<file path="config.mk">
export PLATFORM = ihp-sg13g2
export DESIGN_NAME = hilo_muldiv_unit
export DESIGN_NICKNAME = d
export VERILOG_FILES = /design/src/rtl/mips_pkg.sv /design/src/rtl/hilo_iter_datapath.sv /design/src/rtl/hilo_muldiv_unit.sv
export SDC_FILE = /design/constraint.sdc
export NUM_CORES = 1
export LEC_CHECK = 0
export BUFFER_PORTS_ARGS = -buffer_cell sg13g2_buf_2
export CAP_MARGIN = 20
export CORE_ASPECT_RATIO = 0.7
export CORE_MARGIN = 20
export CORE_UTILIZATION = 60
export CTS_BUF_LIST = sg13g2_buf_2 sg13g2_buf_4 sg13g2_buf_8
export CTS_CLUSTER_DIAMETER = 200
export CTS_CLUSTER_SIZE = 5
export DETAILED_ROUTE_END_ITERATION = 7
export PLACE_DENSITY_LB_ADDON = 0.08
export SYNTH_ARGS = -nofsm -noshare
export SYNTH_HDL_FRONTEND = slang
export SYNTH_HIERARCHICAL = 1
export SYNTH_SLANG_ARGS = --single-unit
</file>
<file path="constraint.sdc">
create_clock -name clk -period 2.65 [get_ports clk]
set_input_delay 0.53 -clock clk [delete_from_list [all_inputs] [get_ports clk]]
set_output_delay 0.53 -clock clk [all_outputs]
set_load 0.01 [all_outputs]
</file>
<file path="src/rtl/mips_pkg.sv">
// Shared definitions for the MIPS core: HI/LO funct codes and the
// multiply/divide sequencer types.
package mips_pkg;

  localparam logic [5:0] FUNCT_MTHI  = 6'h11;
  localparam logic [5:0] FUNCT_MTLO  = 6'h13;
  localparam logic [5:0] FUNCT_MULT  = 6'h18;
  localparam logic [5:0] FUNCT_MULTU = 6'h19;
  localparam logic [5:0] FUNCT_DIV   = 6'h1A;
  localparam logic [5:0] FUNCT_DIVU  = 6'h1B;

  typedef enum logic [1:0] {
    IDLE   = 2'd0,
    CALC   = 2'd1,
    FINISH = 2'd2
  } muldiv_state_t;

  typedef enum logic {
    OP_MUL = 1'b0,
    OP_DIV = 1'b1
  } muldiv_op_t;

endpackage

</file>
<file path="src/rtl/hilo_iter_datapath.sv">
// Bit-serial multiply/divide datapath: one shift-add (multiply) or one
// restoring shift-subtract (divide) step per enabled cycle on unsigned magnitudes.
module hilo_iter_datapath
  import mips_pkg::*;
#(
  parameter int WIDTH = 32
) (
  input  logic               clk,
  input  logic               rst_n,
  input  logic               load,
  input  logic               step,
  input  muldiv_op_t         op,
  input  logic [WIDTH-1:0]   a_mag,
  input  logic [WIDTH-1:0]   b_mag,
  output logic [2*WIDTH-1:0] acc
);

  logic [2*WIDTH-1:0] acc_r;
  logic [2*WIDTH-1:0] acc_next_s;
  logic [WIDTH-1:0]   opnd_r;
  muldiv_op_t         op_r;
  logic [WIDTH:0]     add_s;
  logic [WIDTH:0]     trial_s;
  logic [WIDTH:0]     diff_s;

  // Next accumulator value for one iteration of the latched operation.
  // Multiply keeps the multiplier in the low half and shifts the product in
  // from the top; divide shifts the dividend out of the low half into the
  // remainder while quotient bits fill in from bit 0.
  always_comb begin
    add_s      = {1'b0, acc_r[2*WIDTH-1:WIDTH]}
               + (acc_r[0] ? {1'b0, opnd_r} : {(WIDTH+1){1'b0}});
    trial_s    = {acc_r[2*WIDTH-1:WIDTH], acc_r[WIDTH-1]};
    diff_s     = trial_s - {1'b0, opnd_r};
    acc_next_s = acc_r;
    case (op_r)
      OP_MUL: acc_next_s = {add_s, acc_r[WIDTH-1:1]};
      OP_DIV: begin
        if (!diff_s[WIDTH]) begin
          acc_next_s = {diff_s[WIDTH-1:0], acc_r[WIDTH-2:0], 1'b1};
        end else begin
          acc_next_s = {trial_s[WIDTH-1:0], acc_r[WIDTH-2:0], 1'b0};
        end
      end
      default: acc_next_s = acc_r;
    endcase
  end

  // Operand load on acceptance, then one iteration per step cycle.
  always_ff @(posedge clk) begin
    if (!rst_n) begin
      acc_r  <= {(2*WIDTH){1'b0}};
      opnd_r <= {WIDTH{1'b0}};
      op_r   <= OP_MUL;
    end else if (load) begin
      op_r <= op;
      if (op == OP_MUL) begin
        acc_r  <= {{WIDTH{1'b0}}, b_mag};
        opnd_r <= a_mag;
      end else begin
        acc_r  <= {{WIDTH{1'b0}}, a_mag};
        opnd_r <= b_mag;
      end
    end else if (step) begin
      acc_r <= acc_next_s;
    end
  end

  assign acc = acc_r;

endmodule

</file>
<file path="src/rtl/hilo_muldiv_unit.sv">
// Multi-cycle MULT/MULTU/DIV/DIVU unit owning the architectural HI/LO pair;
// also services MTHI/MTLO writes while idle.
module hilo_muldiv_unit
  import mips_pkg::*;
#(
  parameter int WIDTH = 32,
  parameter int CNT_W = 5
) (
  input  logic             clk,
  input  logic             rst_n,
  input  logic             start,
  input  logic [5:0]       funct,
  input  logic [WIDTH-1:0] rs_content,
  input  logic [WIDTH-1:0] rt_content,
  output logic             busy,
  output logic             done,
  output logic [WIDTH-1:0] hi,
  output logic [WIDTH-1:0] lo
);

  muldiv_state_t      state_r, state_next_s;
  logic [CNT_W-1:0]   cnt_r;
  logic               busy_r, done_r;
  logic [WIDTH-1:0]   hi_r, lo_r;
  muldiv_op_t         op_r, op_s;
  logic               neg_res_r, neg_rem_r, div_zero_r;
  logic               is_mul_s, is_div_s, is_signed_s, rs_neg_s, rt_neg_s;
  logic [WIDTH-1:0]   rs_mag_s, rt_mag_s;
  logic               accept_s, step_s, commit_s, mthi_s, mtlo_s;
  logic [2*WIDTH-1:0] acc_s, prod_s;
  logic [WIDTH-1:0]   quot_s, rem_s, res_hi_s, res_lo_s;

  // Request decode and operand magnitudes.
  always_comb begin
    is_mul_s    = (funct == FUNCT_MULT) || (funct == FUNCT_MULTU);
    is_div_s    = (funct == FUNCT_DIV)  || (funct == FUNCT_DIVU);
    is_signed_s = (funct == FUNCT_MULT) || (funct == FUNCT_DIV);
    op_s        = is_div_s ? OP_DIV : OP_MUL;
    rs_neg_s    = is_signed_s & rs_content[WIDTH-1];
    rt_neg_s    = is_signed_s & rt_content[WIDTH-1];
    rs_mag_s    = rs_neg_s ? ({WIDTH{1'b0}} - rs_content) : rs_content;
    rt_mag_s    = rt_neg_s ? ({WIDTH{1'b0}} - rt_content) : rt_content;
    mthi_s      = (state_r == IDLE) && start && (funct == FUNCT_MTHI);
    mtlo_s      = (state_r == IDLE) && start && (funct == FUNCT_MTLO);
  end

  // Sequencer next-state and control strobes.
  always_comb begin
    state_next_s = state_r;
    accept_s     = 1'b0;
    step_s       = 1'b0;
    commit_s     = 1'b0;
    case (state_r)
      IDLE: begin
        if (start && (is_mul_s || is_div_s)) begin
          accept_s     = 1'b1;
          state_next_s = CALC;
        end else begin
          state_next_s = IDLE;
        end
      end
      CALC: begin
        step_s = 1'b1;
        if (cnt_r == {CNT_W{1'b1}}) begin
          state_next_s = FINISH;
        end else begin
          state_next_s = CALC;
        end
      end
      FINISH: begin
        commit_s     = 1'b1;
        state_next_s = IDLE;
      end
      default: state_next_s = IDLE;
    endcase
  end

  hilo_iter_datapath #(.WIDTH(WIDTH)) u_datapath (
    .clk   (clk),
    .rst_n (rst_n),
    .load  (accept_s),
    .step  (step_s),
    .op    (op_s),
    .a_mag (rs_mag_s),
    .b_mag (rt_mag_s),
    .acc   (acc_s)
  );

  // Sign fixup. Negating the divide-by-zero remainder restores the raw
  // dividend, so only the quotient needs forcing to all ones.
  always_comb begin
    prod_s = neg_res_r ? ({(2*WIDTH){1'b0}} - acc_s) : acc_s;
    quot_s = acc_s[WIDTH-1:0];
    rem_s  = acc_s[2*WIDTH-1:WIDTH];
    case (op_r)
      OP_MUL: begin
        res_hi_s = prod_s[2*WIDTH-1:WIDTH];
        res_lo_s = prod_s[WIDTH-1:0];
      end
      OP_DIV: begin
        res_hi_s = neg_rem_r ? ({WIDTH{1'b0}} - rem_s) : rem_s;
        if (div_zero_r) begin
          res_lo_s = {WIDTH{1'b1}};
        end else begin
          res_lo_s = neg_res_r ? ({WIDTH{1'b0}} - quot_s) : quot_s;
        end
      end
      default: begin
        res_hi_s = hi_r;
        res_lo_s = lo_r;
      end
    endcase
  end

  // State, counter, sign flags and the HI/LO architectural registers.
  always_ff @(posedge clk) begin
    if (!rst_n) begin
      state_r    <= IDLE;
      cnt_r      <= {CNT_W{1'b0}};
      busy_r     <= 1'b0;
      done_r     <= 1'b0;
      hi_r       <= {WIDTH{1'b0}};
      lo_r       <= {WIDTH{1'b0}};
      op_r       <= OP_MUL;
      neg_res_r  <= 1'b0;
      neg_rem_r  <= 1'b0;
      div_zero_r <= 1'b0;
    end else begin
      state_r <= state_next_s;
      busy_r  <= (state_next_s != IDLE);
      done_r  <= commit_s;
      if (accept_s) begin
        cnt_r      <= {CNT_W{1'b0}};
        op_r       <= op_s;
        neg_res_r  <= rs_neg_s ^ rt_neg_s;
        neg_rem_r  <= rs_neg_s;
        div_zero_r <= is_div_s && (rt_content == {WIDTH{1'b0}});
      end else if (step_s) begin
        cnt_r <= cnt_r + CNT_W'(1);
      end
      if (commit_s) begin
        hi_r <= res_hi_s;
        lo_r <= res_lo_s;
      end else begin
        if (mthi_s) hi_r <= rs_content;
        if (mtlo_s) lo_r <= rs_content;
      end
    end
  end

  assign busy = busy_r;
  assign done = done_r;
  assign hi   = hi_r;
  assign lo   = lo_r;

endmodule

</file>
======== Word level (Yosys, flattened, before mapping) ========
Cells that the tools add are included.
cells by class
  bitwise logic cells ..................... 5
  add/sub/neg operators ................... 8
  multiplexer cells ....................... 27
  equality and inequality tests ........... 9
  reductions and logical operators ........ 16
operators with widths
  cell                                                                   number
  32-bit two-way mux                                                     12
  64-bit two-way mux                                                     4
  32-bit case mux with 2 select lines                                    2
  64-bit case mux with 2 select lines                                    1
  1-bit by 32-bit subtractor with 32-bit output, first input constant    4
  1-bit by 64-bit subtractor with 64-bit output, first input constant    1
  6-bit by 5-bit equality test with 1-bit output, second input constant  6
  32-bit by 33-bit adder with 33-bit output                              1
  33-bit by 32-bit subtractor with 33-bit output                         1
  32-bit zero test                                                       1
  2-bit nonzero test                                                     4
  1-bit two-way mux                                                      6
  5-bit by 1-bit adder with 5-bit output, second input constant          1
  5-bit equality test, second input constant                             1
  1-bit logical AND                                                      5
  1-bit logical OR                                                       4
  2-bit case mux with 2 select lines                                     1
  1-bit bitwise AND                                                      2
  2-bit by 1-bit equality test with 1-bit output, second input constant  1
  2-bit equality test, second input constant                             1
  2-bit zero test                                                        1
  2-bit two-way mux                                                      1
  1-bit inverter                                                         2
  2-bit OR reduction                                                     1
  1-bit bitwise XOR                                                      1
word-level totals
  logic and storage cells ................. 77
  flip-flop bits (word level) ............. 173
  output and inout port bits .............. 66

======== Longest topological paths before layout ========
Gate-level depths: netlist (run 1).
  word-level depth ........................ 7
  gate-level depth with buffers ........... 18
  gate-level depth less buffers ........... 13

======== Cells and area by module ========
The synthesis (run 1) kept the hierarchy.
by module, submodules not included
  module              instances  area an instance (um2)  sequential area each (um2)  cells each
  hilo_iter_datapath  1          20109.0                 4751.9                      1629
  hilo_muldiv_unit    1          12658.4                 3772.1                      896

======== Least setup slack after synthesis (run 1) ========
Ideal clock, no wire load.
  kind .................................... reg2reg
  start point ............................. register u_datapath.acc_r[50], in the netlist u_datapath/acc[50]
  end point ............................... register u_datapath.acc_r[33], in the netlist u_datapath/acc[33]
  data arrival time ....................... 2.015 ns
  library setup time ...................... 0.119 ns
  buffers on the path ..................... 4
  stages on the path, launching flop included .. 18
  slack ................................... 0.516 ns
  required time ........................... 2.531 ns
  period minus slack after synthesis ...... 2.134 ns
  path through ............................ dfrbpq_1 buf_4 nand2b_2 a221oi_1 o21ai_1 a21o_1 or4_1 buf_4 a22oi_1 or4_1 nand4_1 nor4_2 buf_8 buf_16 nor2_1 xnor2_1 a21oi_2 a21o_1
between the ends
  word-level cells in the longest chain between the ends .. 5
RTL lines
  what                                            RTL line                  source
  start: declaration                              hilo_iter_datapath.sv:18  logic [2*WIDTH-1:0] acc_r;
  start signal: assignment                        hilo_iter_datapath.sv:52  acc_r <= {(2*WIDTH){1'b0}};
  start signal: assignment                        hilo_iter_datapath.sv:58  acc_r <= {{WIDTH{1'b0}}, b_mag};
  start signal: assignment                        hilo_iter_datapath.sv:61  acc_r <= {{WIDTH{1'b0}}, a_mag};
  33-bit by 32-bit subtractor with 33-bit output  hilo_iter_datapath.sv:34  diff_s = trial_s - {1'b0, opnd_r};
  64-bit two-way mux                              hilo_iter_datapath.sv:39  if (!diff_s[WIDTH]) begin
  64-bit case mux with 2 select lines             hilo_iter_datapath.sv:36  case (op_r)
  64-bit two-way mux                              hilo_iter_datapath.sv:64  end else if (step) begin
  64-bit two-way mux                              hilo_iter_datapath.sv:55  end else if (load) begin
Every way passes these cells. The select of a mux whose other input is x is not followed.
A chain may end at the register's enable or synchronous reset.

======== Worst setup path in the final report (run 1) ========
  start point ............................. register u_datapath.acc_r[52], in the netlist u_datapath/acc[52]
  end point ............................... register u_datapath.acc_r[57], in the netlist u_datapath/acc[57]
between the ends
  word-level cells in the longest chain between the ends .. 5
RTL lines
  what                                            RTL line
  33-bit by 32-bit subtractor with 33-bit output  hilo_iter_datapath.sv:34
  64-bit two-way mux                              hilo_iter_datapath.sv:39
  64-bit case mux with 2 select lines (*)         hilo_iter_datapath.sv:36
  64-bit two-way mux (*)                          hilo_iter_datapath.sv:64
  64-bit two-way mux (*)                          hilo_iter_datapath.sv:55
Mark *: on every way between the ends. The rest lies on a longest branch, timed or not. The select of a mux whose other input is x is not followed.

==> results.py, run 1 <==
metrics = {
    "die": {
        "die_y_um": 236,
        "initial_core_util_pct": 61.0,
        "io_pins": 139,
        "row_count": 51,
        "dieArea_mm2": 0.0752,
        "taps": 0,
        "die_w_um": 319,
        "coreArea_mm2": 0.0538,
    },
    "cts": {
        "cts_tree": "done",
        "clk_pin_slew_worst_paths_ps": 30,
        "ctsHtreeMaxLevel": 5,
        "insertion_delay_ps": 330,
        "clkSinkCount": 174,
        "numCtsBuffers": 49,
        "cts_root_buf": "buf_8",
        "cts_max_path_buffers": 3,
    },
    "finish": {
        "fill_cells": 2909,
        "n_antenna_cell": 0,
        "final_cell_mix": "a21oi_1 (297), buf_1 (283), o21ai_1 (242), nor2_1 (240), nand2_1 (190)",
        "drive_gt1_share_pct": 9.42,
        "final_common_cell": "a21oi_1",
        "utilization_pct": 66.3,
        "fin_nets": 3003,
        "synthToLayoutAreaGrowth_pct": 8.84,
    },
    "timing": {
        "setup_viol": 0,
        "drv_fanout": 1,
        "post-route-period-util_pct": 96.8,
        "hold_viol_final": 0,
        "relSlewSlack_pct": 78.5,
        "fin_crit_ps": 2570,
        "skew_ps": 17.2,
        "tightest_slew_ps": 539,
        "whs_ps": 305,
        "max_freq_mhz": 390,
        "drv_slew": 0,
    },
    "pwr": {
        "irDropWorstVdd_uv": 8970,
        "p_leak_uw": 1.29,
        "powerDensity_mw_per_mm2": 192,
        "p_total_uw": 6830,
    },
    "global_route": {
        "antenna_found_initial": 0,
        "grt_pass1_wl_mm": 133,
        "first_global_vias": 18600,
        "grt_max_degree": 17,
        "track_usage_pct": 15.4,
        "grt_overflow": 0,
    },
    "synthesis": {
        "ys_types": 44,
        "synth_warnings": 4,
        "syn_area_mm2": 0.0328,
        "synth.avg_cell_area_um2": 13.0,
        "ys_ff_latch": 174,
        "synth_compound_area_share_pct": 20.7,
        "synth.mux.area_fraction_pct": 4.87,
        "synth-xor-area-share_pct": 9.52,
        "synthCells": 2525,
        "synth_simple_gate_area_share_pct": 27.9,
        "synth_comb_area_leader": "simple AND/OR/NAND/NOR gates",
        "synth-seq-area-share_pct": 26.0,
    },
    "setup_path": {
        "required_ps": 2840,
        "critPathKind": "flip-flop to flip-flop",
        "end_kind": "flip-flop",
        "path_max_fanout": 8,
        "setup.worst_path.start_class": "flip-flop",
        "crit_arrival_ps": 2760,
    },
    "placed_design": {
        "dpl.hpwl_mm": 74.8,
        "io_buffers": 138,
        "place_congestion": 0.559,
    },
    "min_path": {
        "min_path_type": "flip-flop to flip-flop",
    },
    "routing": {
        "dr.pass1.iters": 5,
        "postRouteAntennaNets": 0,
        "drc": 0,
        "viasPerCell": 6.58,
        "vias": 19300,
        "routed_wl_mm": 90.8,
        "avgRoutedWirePerCell_um": 30.9,
        "drt-initial-drc-count": 1284,
    },
    "run_status": {
        "status": "finished with violations",
        "violations": "max-fanout violations",
    },
    "run": {
        "maxCapViolCount": 0,
    },
}
layout make-up:
type	count	area (um^2)	share of cell area [%]
Clock inverter	14	76.2	0.214
Timing Repair Buffer	443	3560	9.98
Sequential cell	174	8530	23.9
Tie cell	174	1260	3.54
Multi-Input combinational cell	2011	20600	57.9
Clock buffer	49	1160	3.24
Inverter	77	441	1.24
worst max-delay path, stage by stage (launching register included):
cell and delay [ps]:
dfrbpq_1 260, nand2b_1 130, nand4_1 230, nor2_1 150
a21oi_1 120, a21oi_1 100, buf_1 160, a22oi_1 130
buf_1 100, nor3_2 120, a221oi_1 80, nor4_2 200
buf_8 130, buf_2 140, nor2_1 50, mux2_1 130
xnor2_1 100, o21ai_1 80
what timing repair did:
action,CTS,global route
hold buffers,0,0
endpoints found under the hold margin,0,0
setup buffers,0,6
setup endpoints to repair,0,7
gates resized for setup,0,4
logic make-up after synthesis:
family                 after synthesis
flip-flops                         174
AND/OR/NAND/NOR                   1018
AO/OA/AOI/OAI                      690
other                                2
buffers and inverters              338
multiplexers                        88
XOR/XNOR                           215
layer usage:
layer	vias to the layer above	routed length [um]	global-route usage, %
Metal4	67	5120	0.704
Metal3	907	45200	27.7
Metal1	9413	-	-
Metal5	-	1260	0.648
Metal2	8957	39200	33.0
report_power, final:
group	switching [uW]	internal (uW)
combinational	583	354
sequential	43.7	3600
clock	881	1370
total	1510	5330
synthesized netlist by cell type, drive strengths merged:
cell type	count	area [um^2]
nand3	67	608
and2	101	918
nand4	30	327
and3	10	127
o21ai	242	2200
nor2b	113	1040
tiehi	2	14.5
or3	14	178
and4	18	263
dfrbpq	174	8520
xnor2	143	2080
a21oi	307	2840
mux2	88	1600
nand3b	17	216
or2	33	303
a21o	41	523
inv	77	441
nor4	34	468
buf	261	3150
or4	17	247
a22oi	65	705
xor2	72	1050
nor3	59	608
nand2	192	1400
nor2	251	1860
a221oi	35	508
nand2b	62	579
flip-flops by register name (all words and copies together), names as in the netlist:
register	flops
busy	1
cnt_r	5
div_zero_r	1
done	1
hi	32
lo	32
neg_rem_r	1
neg_res_r	1
op_r	1
state_r	2
u_datapath/acc	64
u_datapath/op_r	1
u_datapath/opnd_r	32
final timing paths:
check | from | to | slack [ps] | cells past startpoint
setup / recovery | u_datapath/acc[52] | u_datapath/acc[57] | 80 | 17
hold reg to reg | cnt_r[4] | state_r[1] | 300 | 1
setup reg to reg | u_datapath/acc[52] | u_datapath/acc[57] | 80 | 17
hold / removal | cnt_r[4] | state_r[1] | 300 | 1
per-stage QoR:
| stage | instance area, um^2 | setup TNS, ps | cells | setup WS, ps |
|---|---|---|---|---|
| 5_1_grt | 35700 | -118 | 2942 | -43.9 |
| 6_report | 35700 | 0 | 2942 | 84.8 |
| 2_1_floorplan | 34000 | 0 | 2697 | 516 |
| 3_5_place_dp | 34400 | 0 | 2873 | 166 |
| 3_3_place_gp | 34400 | 0 | 2873 | 185 |
| 4_1_cts | 35600 | 0 | 2936 | 163 |
No activity file was read; power rests on OpenSTA's default activity.
==> run 2: changes to the inputs <==
- REMOVE_ABC_BUFFERS: default -> 1
==> run 2 against run 1 <==
Net effect:
- the flow still finishes with violations (max-fanout violations)
- non-clock buffer count up 11
- sequential share of layout area about the same
- power down 0.55%
- via count down 1.4%
- final area up 0.32%
- largest cell class unchanged
- critical path type unchanged
- sequential power about the same
- highest routed layer unchanged
==> results.py, run 2 (synthesis gave the netlist of run 1 again) <==
metrics = {
    "routing": {
        "viasPerCell": 6.46,
        "drt-initial-drc-count": 1416,
        "dr.pass1.iters": 5,
        "drc": 0,
        "vias": 19100,
        "postRouteAntennaNets": 0,
        "avgRoutedWirePerCell_um": 28.6,
        "routed_wl_mm": 84.5,
    },
    "run_status": {
        "violations": "max-fanout violations",
        "status": "finished with violations",
    },
    "die": {
        "row_count": 51,
        "dieArea_mm2": 0.0752,
        "die_w_um": 319,
        "die_y_um": 236,
        "io_pins": 139,
        "coreArea_mm2": 0.0538,
        "initial_core_util_pct": 61.0,
        "taps": 0,
    },
    "setup_path": {
        "cpPeakStageDelay_ps": 270,
        "crit_family": "compound AO/OA/AOI/OAI gates",
        "end_kind": "flip-flop",
        "crit_arrival_ps": 2740,
        "required_ps": 2830,
        "setup.worst_path.start_class": "flip-flop",
        "path_cells": "buf_1, a22oi_1, inv_1, a221oi_1, a21oi_1, a22oi_1, o21ai_1, o21ai_1, a21oi_1, a21o_1, a221oi_1, xnor2_1, o21ai_1, o21ai_1",
        "path_max_fanout": 8,
        "critPathMostFrequentCell": "o21ai_1",
        "critPathKind": "flip-flop to flip-flop",
        "crit_buf_inv": 2,
        "crit_slowest_cell": "a22oi_1",
    },
    "placed_design": {
        "place_congestion": 0.569,
        "post-place-cells": 2884,
        "io_buffers": 138,
        "dpl.hpwl_mm": 69.3,
        "pre_cts_slack_ps": 127,
    },
    "timing": {
        "drv_slew": 0,
        "post-route-period-util_pct": 96.6,
        "setup_ws_ps": 91.1,
        "skew_ps": 7.75,
        "hold_viol_final": 0,
        "max_freq_mhz": 391,
        "rsz0062_at_grt": "yes",
        "setup_viol": 0,
        "relSlewSlack_pct": 82.2,
        "fin_crit_ps": 2560,
        "tightest_slew_ps": 446,
        "drv_fanout": 1,
    },
    "finish": {
        "ff_latch_area_mm2": 0.00854,
        "instances_no_fill": 2953,
        "fin_nets": 3014,
        "final_cell_mix": "a21oi_1 (297), buf_1 (284), o21ai_1 (242), nor2_1 (240), nand2_1 (190)",
        "fill_cells": 2944,
        "multi_input_area_mm2": 0.0206,
        "largest_reg_flops": 64,
        "utilization_pct": 66.6,
        "n_antenna_cell": 0,
        "synthToLayoutAreaGrowth_pct": 9.19,
        "drive_gt1_share_pct": 9.96,
        "final_common_cell": "a21oi_1",
    },
    "pwr": {
        "p_total_uw": 6800,
        "p_leak_uw": 1.27,
        "powerDensity_mw_per_mm2": 190,
        "irDropWorstVdd_uv": 4900,
    },
    "min_path": {
        "min_path_type": "flip-flop to flip-flop",
    },
    "cts": {
        "cts_max_path_buffers": 3,
        "cts_tree": "done",
        "numCtsBuffers": 49,
        "cts_root_buf": "buf_8",
        "ctsHtreeMaxLevel": 5,
        "clk_pin_slew_worst_paths_ps": 30,
        "insertion_delay_ps": 320,
        "clkSinkCount": 174,
    },
    "run": {
        "maxCapViolCount": 0,
    },
    "global_route": {
        "grt_overflow": 0,
        "track_usage_pct": 14.4,
        "grt_max_degree": 17,
        "grt_pass1_wl_mm": 127,
        "antenna_found_initial": 0,
        "first_global_vias": 18100,
    },
}
## run 2: cell count changes in the layout (fill, tap and decap cells not counted)
| cell | before | now |
|---|---|---|
| buf_2 | 155 | 164 |
| nor2b_1 | 108 | 107 |
| buf_1 | 283 | 284 |
| nor3_1 | 48 | 49 |
| buf_4 | 2 | 3 |
| dfrbpq_2 | 2 | 9 |
| dfrbpq_1 | 172 | 165 |
| nor2b_2 | 5 | 6 |
| nor3_2 | 11 | 10 |
## run 2: final cells by class
class	instances	share of cell area (%)
timing repair buffer	454	10.2
multi-input combinational	2011	57.7
sequential	174	23.9
tie	174	3.53
clock buffer	49	3.23
inverter	77	1.23
clock inverter	14	0.213
## run 2: power by group
| part | switching, uW | internal (uW) |
|---|---|---|
| Sequential | 34.6 | 3600 |
| Clock | 876 | 1370 |
| Combinational | 558 | 355 |
## run 2: metal layers
| metal | part of all wire [%] | vias to the layer above | routed length (um) | global-route usage (%) |
|---|---|---|---|---|
| Metal3 | 48 | 876 | 40900 | 25.0 |
| Metal5 | 0.60 | - | 503 | 0.240 |
| Metal4 | 5.6 | 32 | 4750 | 0.473 |
| Metal2 | 45 | 8743 | 38400 | 32.8 |
| Metal1 | - | 9425 | - | - |
## run 2: metrics by stage
stage	instance area (um^2)	hold slack (ps)	TNS (ps)
finish	35800	309	0
global route	35800	325	-36.8
CTS	35700	307	0
detailed placement	34500	296	0
global placement	34500	288	0
floorplan	30900	283	-23630
## run 2: path summary, 6_finish.rpt
| check | start | end | slack, ps | depth (start not counted) |
|---|---|---|---|---|
| setup / recovery | u_datapath/acc[35] | u_datapath/acc[54] | 90 | 14 |
| setup reg to reg | u_datapath/acc[35] | u_datapath/acc[54] | 90 | 14 |
| hold reg to reg | cnt_r[4] | state_r[1] | 310 | 1 |
| hold / removal | cnt_r[4] | state_r[1] | 310 | 1 |
## run 2: repair_timing
action                     CTS  global route
resized for setup            0            14
hold buffers                 0             0
setup buffers                0             6
setup endpoints to repair    0             8
